--- src/rtl/au_updown_counter.sv ---
// Loadable, cascadable up/down counter wrapped around a single incrementer/decrementer.
// Also holds AU_incdec_c, the combinational +/-ci stage that the counter feeds back through.

module AU_incdec_c #(
  parameter int WIDTH = 8,
  parameter int ARCH  = 0
) (
  input  logic [WIDTH-1:0] a,
  input  logic             ci,
  input  logic             inc_dec,
  output logic [WIDTH-1:0] z,
  output logic             co
);

  // co is the carry out on increment and the borrow out on decrement.
  generate
    if (ARCH == 0) begin : g_behav
      logic [WIDTH:0] sum;

      always_comb begin
        sum = '0;
        if (inc_dec)
          sum = {1'b0, a} - {{WIDTH{1'b0}}, ci};
        else
          sum = {1'b0, a} + {{WIDTH{1'b0}}, ci};
      end

      assign z  = sum[WIDTH-1:0];
      assign co = sum[WIDTH];
    end else begin : g_ripple
      // Borrow propagates through zeros, carry through ones, hence the XOR with direction.
      logic [WIDTH:0] chain;

      assign chain[0] = ci;
      for (genvar i = 0; i < WIDTH; i++) begin : g_bit
        assign z[i]         = a[i] ^ chain[i];
        assign chain[i + 1] = (a[i] ^ inc_dec) & chain[i];
      end
      assign co = chain[WIDTH];
    end
  endgenerate

endmodule

module au_updown_counter #(
  parameter int WIDTH    = 8,
  parameter int ARCH     = 0,
  parameter int SATURATE = 0
) (
  input  logic             clk,
  input  logic             rst_n,
  input  logic             clr,
  input  logic             load,
  input  logic [WIDTH-1:0] load_val,
  input  logic             en,
  input  logic             inc_dec,
  output logic [WIDTH-1:0] cnt,
  output logic             wrap,
  output logic             casc_co,
  output logic             at_bnd
);

  logic [WIDTH-1:0] z;
  logic             co;

  AU_incdec_c #(
    .WIDTH (WIDTH),
    .ARCH  (ARCH)
  ) u_incdec (
    .a       (cnt),
    .ci      (en),
    .inc_dec (inc_dec),
    .z       (z),
    .co      (co)
  );

  // In saturate mode a step that would carry/borrow is blocked, but still flagged.
  always_ff @(posedge clk) begin
    if (!rst_n) begin
      cnt  <= '0;
      wrap <= 1'b0;
    end else if (clr) begin
      cnt  <= '0;
      wrap <= 1'b0;
    end else if (load) begin
      cnt  <= load_val;
      wrap <= 1'b0;
    end else if (en) begin
      if ((SATURATE == 0) || !co)
        cnt <= z;
      wrap <= co;
    end else begin
      wrap <= 1'b0;
    end
  end

  assign casc_co = en & co & ~clr & ~load & rst_n;
  assign at_bnd  = inc_dec ? (cnt == '0) : (cnt == '1);

endmodule

--- config.mk ---
export PLATFORM = ihp-sg13g2
export DESIGN_NAME = au_updown_counter
export DESIGN_NICKNAME = d
export VERILOG_FILES = /design/src/rtl/au_updown_counter.sv
export SDC_FILE = /design/constraint.sdc
export NUM_CORES = 1
export LEC_CHECK = 0
export ABC_CLOCK_PERIOD_IN_PS = 1100
export BUFFER_PORTS_ARGS = -buffer_cell sg13g2_buf_2
export CORE_AREA = 18 18 81 84
export CTS_BUF_LIST = sg13g2_buf_8 sg13g2_buf_16
export CTS_CLUSTER_SIZE = 8
export DETAILED_ROUTE_END_ITERATION = 10
export DIE_AREA = 0 0 99 102
export GPL_ROUTABILITY_DRIVEN = 1
export GPL_TIMING_DRIVEN = 0
export PLACE_DENSITY = 0.65
export SYNTH_ARGS = -nofsm -noshare
export SYNTH_HDL_FRONTEND = slang
export SYNTH_SLANG_ARGS = --single-unit
--- constraint.sdc ---
create_clock -name clk -period 1.1 [get_ports clk]
set_input_delay 0 -clock clk [delete_from_list [all_inputs] [get_ports clk]]
set_output_delay 0 -clock clk [all_outputs]
set_load 0.1 [all_outputs]
==> out/metrics.cfg, run 1 <==
[synth]
synth.yosys.seq_area_share_pct=32.53
syn_avg_cell_area_um2=13.97
synth_xor_area_share_pct=2.142
synthSimpleGateAreaFrac_pct=48.33
yosys-mux-area-fraction_pct=0
syn_inst=97
synth_area_leaders=dfrbpq_1 33%, nand4_1 7.2%, o21ai_1 5.4%
yosysTopAreaCell=dfrbpq_1
ys_ff_latch=9
synth.cell_area_um2=1355
synth_comb_area_leader=simple AND/OR/NAND/NOR gates
yosys_warnings=1
netlist.area_leader.share_pct=32.53
synth.distinct_cells=29
synth_compound_area_share_pct=10.17

[drt]
ant_nets=0
wl_metal3_um=1357
dr.pass1.iters=4
vias_per_cell=5.993
wl_metal2_um=1848
avgRoutedWirePerCell_um=23.59
num_vias=869
drc_errors=0
drt-total-wl_um=3421
dr_wl_metal4_um=215
drt_iter0_drc=143

[floorplan]
die_w_um=99
die_area_um2=10100
core_um2=4010
fp.dieH_um=102
rows=17
num_tap_cells=0
start_util_pct=33.80
io_pins=25

[pwr]
seq_power_share_pct=48.1
swShare_pct=24.48
p_int_uw=751.8
p_leak_uw=0.1402
pwr-share-clk_pct=29.4
comb_power_share_pct=22.5
powerDensity_nw_per_um2=526.2
p_sw_uw=243.7
ir_worst_vdd_mv=2.828

[cts]
numCtsBuffers=3
clock_path_buffers=2
clock-root-buffer=buf_8
cts_sinks=9
clkTransAtPathRegs_ns=0.02
htreeDepth=1
clk_latency_ns=0.12
tritoncts=built

[global_route]
grtUsageTotal_pct=4.912
grt_max_degree=9
antenna_found_initial=0
grt_pass1_wl_um=5371
grt_pass1_vias=828
gr-total-overflow=0

[sta]
worst_pin_slew_ns=0.2149
slew_viol_final=0
min_period_ns=1.046
final.setup.tns_ns=0
holdWs_ns=0.05692
setup_viol=0
relSlewSlack_pct=91.43
hold_viol_final=0
fin_skew_ns=0.0005477
max_freq_mhz=956.1
fin_crit_sh_pct=95.08
drv_fanout=0

[setup_path]
cp_data_arrival_time_ns=1.04
worstSetupPathType=reg -> reg
reg2reg_slack_ns=0.05
cp-start-kind=register
worstSetupEndpointType=register
cp_max_fo=8
worstPathRequired_ns=1.09

[layout]
syn2layout_area_growth_pct=39.63
mostFrequentLayoutCells=26 x buf_2, 10 x buf_1, 9 x nand4_1, 9 x tiehi, 8 x o21ai_1
final_common_cell=buf_2
seq_area_um2=453.6
final.fill_count=261
multi_input_area_um2=849.1
fin_nets=160
diodes=0
drive_above_1_share_pct=36.55

[status]
status=completed

[hold_path]
hold_path.class=in -> reg

[job]
maxCapViolCount=0

[placed_design]
dp_hpwl_um=2636
place_congestion=0.4701
io_buffers=24

==> power groups by stage <==
stage	logic (uW)	registers (uW)	clock network, uW
after floorplan	99.7	529	0
after global placement	195	483	0
after detailed placement	205	482	0
after CTS	218	478	304
after global routing	240	480	317
final	224	479	293
==> cell families after synthesis <==
group,count (synthesis)
flops,9
simple gates,61
other cells,1
compound gates,15
xor+xnor,2
buf+inv,9
==> registers in the layout (all words and copies together), names as in the netlist <==
name	count
cnt	8
wrap	1
==> cells in the mapped netlist <==
cell      number
nor2_1         2
a21oi_1        6
dfrbpq_1       9
buf_8          1
buf_4          1
a22oi_1        1
and4_1         2
tiehi          1
o21ai_1        8
buf_1          3
or2_1          2
nor2b_2        1
nor3_2         1
nand4_1        9
nor4_2         3
and2_1         1
nor4_1         3
nor3_1         5
or4_1          5
xor2_1         2
nand2b_1       5
nand2b_2       1
nand2_1        9
nor2b_1        4
and3_1         1
nand3_1        6
buf_2          1
nand3b_1       1
inv_1          3
==> metrics by stage <==
step | worst slack [ns] | utilization (%) | total power (uW) | std cells | area, um2
finish | 0.05412 | 47.19 | 995.7 | 145 | 1892
global route | -0.005283 | 47.19 | 1037 | 145 | 1892
CTS | 0.005896 | 46.29 | 1000 | 142 | 1856
detailed placement | -0.04947 | 42.85 | 686.3 | 136 | 1718
global placement | 0.1393 | 41.58 | 677.9 | 129 | 1667
floorplan | -0.06627 | - | 628.7 | 105 | 1450
==> layer usage <==
metal	GRT usage (%)	share of wire [%]	up-vias
Metal5	0	0	-
Metal4	0.5172	6.3	0
Metal3	6.689	40	32
Metal2	13.16	54	385
Metal1	-	-	452
==> area by class of cell <==
type	instances	area share [%]
inverter	3	0.8629
multi-input combinational	78	44.87
buffer	6	3.643
sequential	9	23.97
timing repair buffer	36	19.18
tie	9	3.452
clock buffer	3	3.739
clock inverter	1	0.2876
==> worst paths after layout <==
kind / start / to / cells past startpoint
max: cnt[0] / cnt[4] / 6
min reg2reg: cnt[1] / cnt[1] / 2
min: load_val[0] / cnt[0] / 3
max reg2reg: cnt[0] / cnt[4] / 6
==> worst max-delay path, stage by stage (launching register included) <==
cell and delay (ns):
dfrbpq_2 0.19, buf_4 0.10, buf_2 0.13, nor2b_2 0.16, nand4_1 0.13, and3_1 0.11
nor3_1 0.09
==> repair_timing <==
action,CTS,global route
pin swaps,6,7
gates cloned,0,0
hold buffers,0,0
resized for setup,8,3
setup endpoints to repair,5,5
setup buffers,2,3
(Power assumes the default switching activity.)
==> run 2: changes to the inputs <==
Settings changed: PLACE_DENSITY 0.65 to 0.67, SYNTH_HIERARCHICAL set to 1.
==> out/metrics.cfg, run 2 <==
[floorplan]
die_w_um=99
core_um2=4010
start_util_pct=34.75
io_pins=25
num_tap_cells=0
fp.dieH_um=102
rows=17
die_area_um2=10100

[layout]
utilization_pct=49.77
drive_above_1_share_pct=43.45
top_regs=cnt: 8 flops, wrap: 1 flops
syn2layout_area_growth_pct=43.23
diodes=0
final_cells=145
final.fill_count=235
mostFrequentLayoutCells=30 x buf_2, 11 x buf_1, 9 x nor2_1, 9 x tiehi
largest_register=cnt
fin_nets=160
final_common_cell=buf_2
largest_reg_flops=8

[placed_design]
place_congestion=0.5289
pre_cts_ws_ns=-0.1807
dp_hpwl_um=2189
post-place-cells=129
io_buffers=23

[sta]
worst_pin_slew_ns=0.2217
slew_viol_final=0
rsz0062_at_grt=yes
relSlewSlack_pct=91.16
fin_ws_ns=-0.05651
min_period_ns=1.157
drv_fanout=0
fin_skew_ns=0.0002863
hold_viol_final=0
max_freq_mhz=864.7
fin_crit_sh_pct=105.1
setup_viol=3
final.setup.tns_ns=-0.1081

[setup_path]
cp_max_fo=4
crit_top_cell=mux2_1
cp_cell_sequence=nand2b_1 > nor4_2 > buf_2 > mux2_1 > xor2_1 > mux2_1 > nor2_2 > nor3_2
reg2reg_slack_ns=-0.06
worstSetupPathType=reg -> reg
worstPathRequired_ns=1.10
cp_data_arrival_time_ns=1.15
cp-start-kind=register
crit_path_top_delay_cell=dfrbpq_2
worstSetupEndpointType=register
cpPeakStageDelay_ns=0.19

[drt]
drc_errors=0
drt_iter0_drc=31
wl_metal3_um=1143
wl_metal2_um=1566
drt-total-wl_um=2757
vias_per_cell=5.324
num_vias=772
dr_wl_metal4_um=47
ant_nets=0
dr.pass1.iters=4
avgRoutedWirePerCell_um=19.01

[global_route]
use_metal2_pct=10.30
grt_pass1_vias=762
antenna_found_initial=0
use_metal4_pct=0
gr-total-overflow=0
grt_max_degree=9
grtUsageTotal_pct=3.922
grt_pass1_wl_um=4363
grt_util_metal3_pct=5.834
grt-busiest-layer=Metal2

[cts]
clock_path_buffers=2
numCtsBuffers=3
cts_sinks=9
clock-root-buffer=buf_8
ctsHoldBuffers=0
clkTransAtPathRegs_ns=0.02
clk_latency_ns=0.12
htreeDepth=1
tritoncts=built

[synth]
yosysTopAreaCell=dfrbpq_1
synthFlopType=dfrbpq_1
netlist.area_leader.share_pct=31.64
yosys-top-cells-count=11 x nor2_1, 11 x nor3_1, 9 x dfrbpq_1
ys_ff_latch=9
syn_inst=91
synth.cell_area_um2=1393
syn_avg_cell_area_um2=15.31
yosys_warnings=4
synth.distinct_cells=27
synth_area_leaders=dfrbpq_1 32%, mux2_1 10%, nor3_1 7.2%
synth.yosys.seq_area_share_pct=31.64

[pwr]
p_leak_uw=0.1405
swShare_pct=23.22
comb_power_share_pct=24.5
pwr-share-clk_pct=28.5
total_power_uw=1012
p_sw_uw=234.9
ir_worst_vdd_mv=2.550
p_int_uw=776.5
seq_power_share_pct=47.0
powerDensity_nw_per_um2=506.8

[hold_path]
hold_path.class=in -> reg

[status]
violations=negative setup slack
status=complete, but fails checks

[job]
maxCapViolCount=0

==> run 2: area by class of cell <==
cell class	count	area [um2]	share of cell area, %
clock inverters	1	5.443	0.2727
flip-flops and latches	9	455.4	22.82
inverters	2	10.89	0.5455
plain buffers	4	87.09	4.364
multi-input cells	75	896.3	44.91
repair buffers	42	404.6	20.27
tie cells	9	65.32	3.273
clock buffers	3	70.76	3.545
==> run 2: final timing paths <==
kind,to,start,cells past startpoint
worst min register to register,wrap,cnt[7],3
worst max register to register,cnt[5],cnt[3],8
worst max-delay path,cnt[5],cnt[3],8
worst min-delay path,cnt[4],load_val[4],3
==> run 2: layer usage <==
layer   up-vias  share of wire (%)
Metal3       17                 41
Metal5        -                  0
Metal1      424                  -
Metal4        0                1.7
Metal2      331                 57
==> run 2: cells by family (layout without fill, tap and decap cells) <==
logic type,count (synthesis),count (layout),synth area share [%]
mux,10,10,13.28
xor+xnor,8,8,8.334
buf+inv,6,52,7.032
other cells,1,9,0.5209
flops,9,9,31.64
simple gates,52,52,35.68
compound gates,5,5,3.510
==> run 2: power groups by stage <==
stage	clock, uW	sequential, uW	combinational, uW
after CTS	292	474	239
after detailed placement	0	480	223
after floorplan	0	529	121
after global placement	0	485	210
final	288	475	248
after global routing	304	476	266
==> run 2: through the flow <==
stage | hold WS, ns | area, um2
floorplan | 0.1161 | 1477
global placement | 0.1825 | 1686
detailed placement | 0.1900 | 1736
CTS | 0.06031 | 1936
global route | 0.06787 | 1996
finish | 0.06298 | 1996
==> run 2: worst max-delay path: cells and delay by family, from the launching register on <==
kind | cells | cell delay, ns
DFF | 1 | 0.19
muxes | 2 | 0.23
buffers and inverters | 1 | 0.13
xor gates and xnor gates | 1 | 0.11
and+or+nand+nor | 4 | 0.36
==> run 2: timing repair <==
| action | CTS | global route |
|---|---|---|
| gates resized for setup | 10 | 8 |
| setup endpoints to repair | 8 | 7 |
| pin swaps | 6 | 10 |
| setup buffers | 10 | 2 |
==> run 3: changes to the inputs <==
Settings changed: CAP_MARGIN set to 20, PLACE_DENSITY 0.67 to not set, PLACE_DENSITY_LB_ADDON set to 0.15.
==> out/metrics.cfg, run 3 (synthesis gave the netlist of run 2 again) <==
[global_route]
grt_max_degree=9
grtUsageTotal_pct=4.151
gr-total-overflow=0
antenna_found_initial=0
grt_pass1_wl_um=4687
grt_pass1_vias=788

[sta]
rsz0062_at_grt=yes
relSlewSlack_pct=91.30
min_period_ns=1.178
worst_pin_slew_ns=0.2180
fin_skew_ns=0.0009285
max_freq_mhz=848.8
hold_viol_final=0
slew_viol_final=0
drv_fanout=0
fin_crit_sh_pct=107.1
fin_ws_ns=-0.07817
setup_viol=5
final.setup.tns_ns=-0.2801

[layout]
mostFrequentLayoutCells=29 x buf_2, 14 x buf_1, 9 x tiehi
seq_area_um2=455.4
diodes=0
final_common_cell=buf_2
drive_above_1_share_pct=44.90
largest_reg_flops=8
final.fill_count=238
fin_nets=162
design_area_um2=2027
multi_input_area_um2=914.5
top_regs=cnt: 8 flops, wrap: 1 flops
syn2layout_area_growth_pct=45.44
largest_register=cnt

[hold_path]
min_from=load_val[6]
min_to=cnt[6]
hold_path.class=in -> reg
holdPathStages=3

[placed_design]
dp_hpwl_um=2210
io_buffers=23
placed_area_um2=1736
place_congestion=0.4846

[pwr]
pwr-share-clk_pct=28.3
ir_worst_vdd_mv=4.785
p_int_uw=779.8
p_sw_uw=237.9
comb_power_share_pct=24.9
p_leak_uw=0.1374
swShare_pct=23.37
seq_power_share_pct=46.8
powerDensity_nw_per_um2=502.2

[cts]
clkTransAtPathRegs_ns=0.02
clk_latency_ns=0.12
clock-root-buffer=buf_8
numCtsBuffers=3
tritoncts=built
ctsHoldBuffers=0
htreeDepth=1
clock_path_buffers=2
cts_sinks=9

[drt]
num_vias=746
drt_iter0_drc=32
avgRoutedWirePerCell_um=19.67
drt-total-wl_um=2891
dr.pass1.iters=4
vias_per_cell=5.075
ant_nets=0
drc_errors=0

[status]
violations=negative setup slack
status=complete, but fails checks

[job]
maxCapViolCount=0

[setup_path]
worst-path-buf-inv=2
cp_cell_sequence=nand2b_2 > nor4_2 > buf_2 > buf_2 > a22oi_1 > xnor2_1 > mux2_1 > nor2_1 > nor3_1
crit_path_start=cnt[0]
crit_top_cell=buf_2
cp_data_arrival_time_ns=1.18
cp_max_fo=4
critical-path-top-delay-family=simple AND/OR/NAND/NOR gates
worstSetupEndpointType=register
regToRegStartpoint=cnt[0]
crit_path_top_delay_cell=dfrbpq_2
worstSetupPathType=reg -> reg
reg2reg_slack_ns=-0.08
r2r-end=cnt[6]
cp-start-kind=register
r2r_cells=9
worstPathRequired_ns=1.10
cpPeakStageDelay_ns=0.19

[floorplan]
core_um2=4010
fp.dieH_um=102
num_tap_cells=0
io_pins=25
start_util_pct=34.75
rows=17
die_w_um=99
die_area_um2=10100

## run 3: area by class of cell
class                           count  share of cell area [%]
Timing Repair Buffer               44                   20.59
Inverter                            2                  0.5372
Clock buffer                        3                   3.492
Clock inverter                      1                  0.2686
Multi-Input combinational cell     75                   45.12
Tie cell                            9                   3.223
Buffer                              4                   4.297
Sequential cell                     9                   22.47
## run 3: worst max path at each step
stage	end	slack, ns	cells past startpoint
2_1_floorplan	casc_co	-0.33	6
5_1_grt	cnt[7]	-0.14	10
3_3_place_gp	casc_co	-0.07	7
3_5_place_dp	casc_co	-0.19	8
6_report	cnt[6]	-0.08	9
4_1_cts	cnt[5]	-0.06	8
## run 3: power by group through the flow
stage,clock network (uW),registers (uW),logic [uW]
2_1_floorplan,0,529,121
3_3_place_gp,0,485,210
3_5_place_dp,0,480,224
4_1_cts,292,476,243
5_1_grt,303,478,273
6_report,288,477,253
## run 3: worst min-delay path, delay by kind of cell
| kind | cells | cell delay (ns) |
|---|---|---|
| AND/OR/NAND/NOR | 2 | 0.09 |
| buffers and inverters | 1 | 0.06 |
## run 3: repair_timing
item                       4_1_cts  5_1_grt
setup endpoints to repair        7        8
resized for setup               13        9
pin swaps                        5        2
setup buffers                   14        0
## run 3: per-layer routing
layer   global-route usage [%]  part of all wire, %  up-vias  routed length [um]
Metal5                       0                    0        -                   0
Metal2                   11.19                   59      317                1719
Metal4                       0                 0.24        0                   7
Metal3                   5.946                   40        4                1163
Metal1                       -                    -      425                   -
## run 3: metrics by stage
stage                     hold WS, ns  power [uW]  utilization [%]  setup slack (ns)  instances
after floorplan                0.1161       650.0                -           -0.3258         99
after global placement         0.1838       695.4            42.04          -0.06849        122
after detailed placement       0.1855       703.3            43.30           -0.1917        129
after CTS                     0.05664        1011            49.41          -0.05961        147
after global routing          0.06601        1054            50.54           -0.1408        147
final                         0.06054        1018            50.54          -0.07817        147
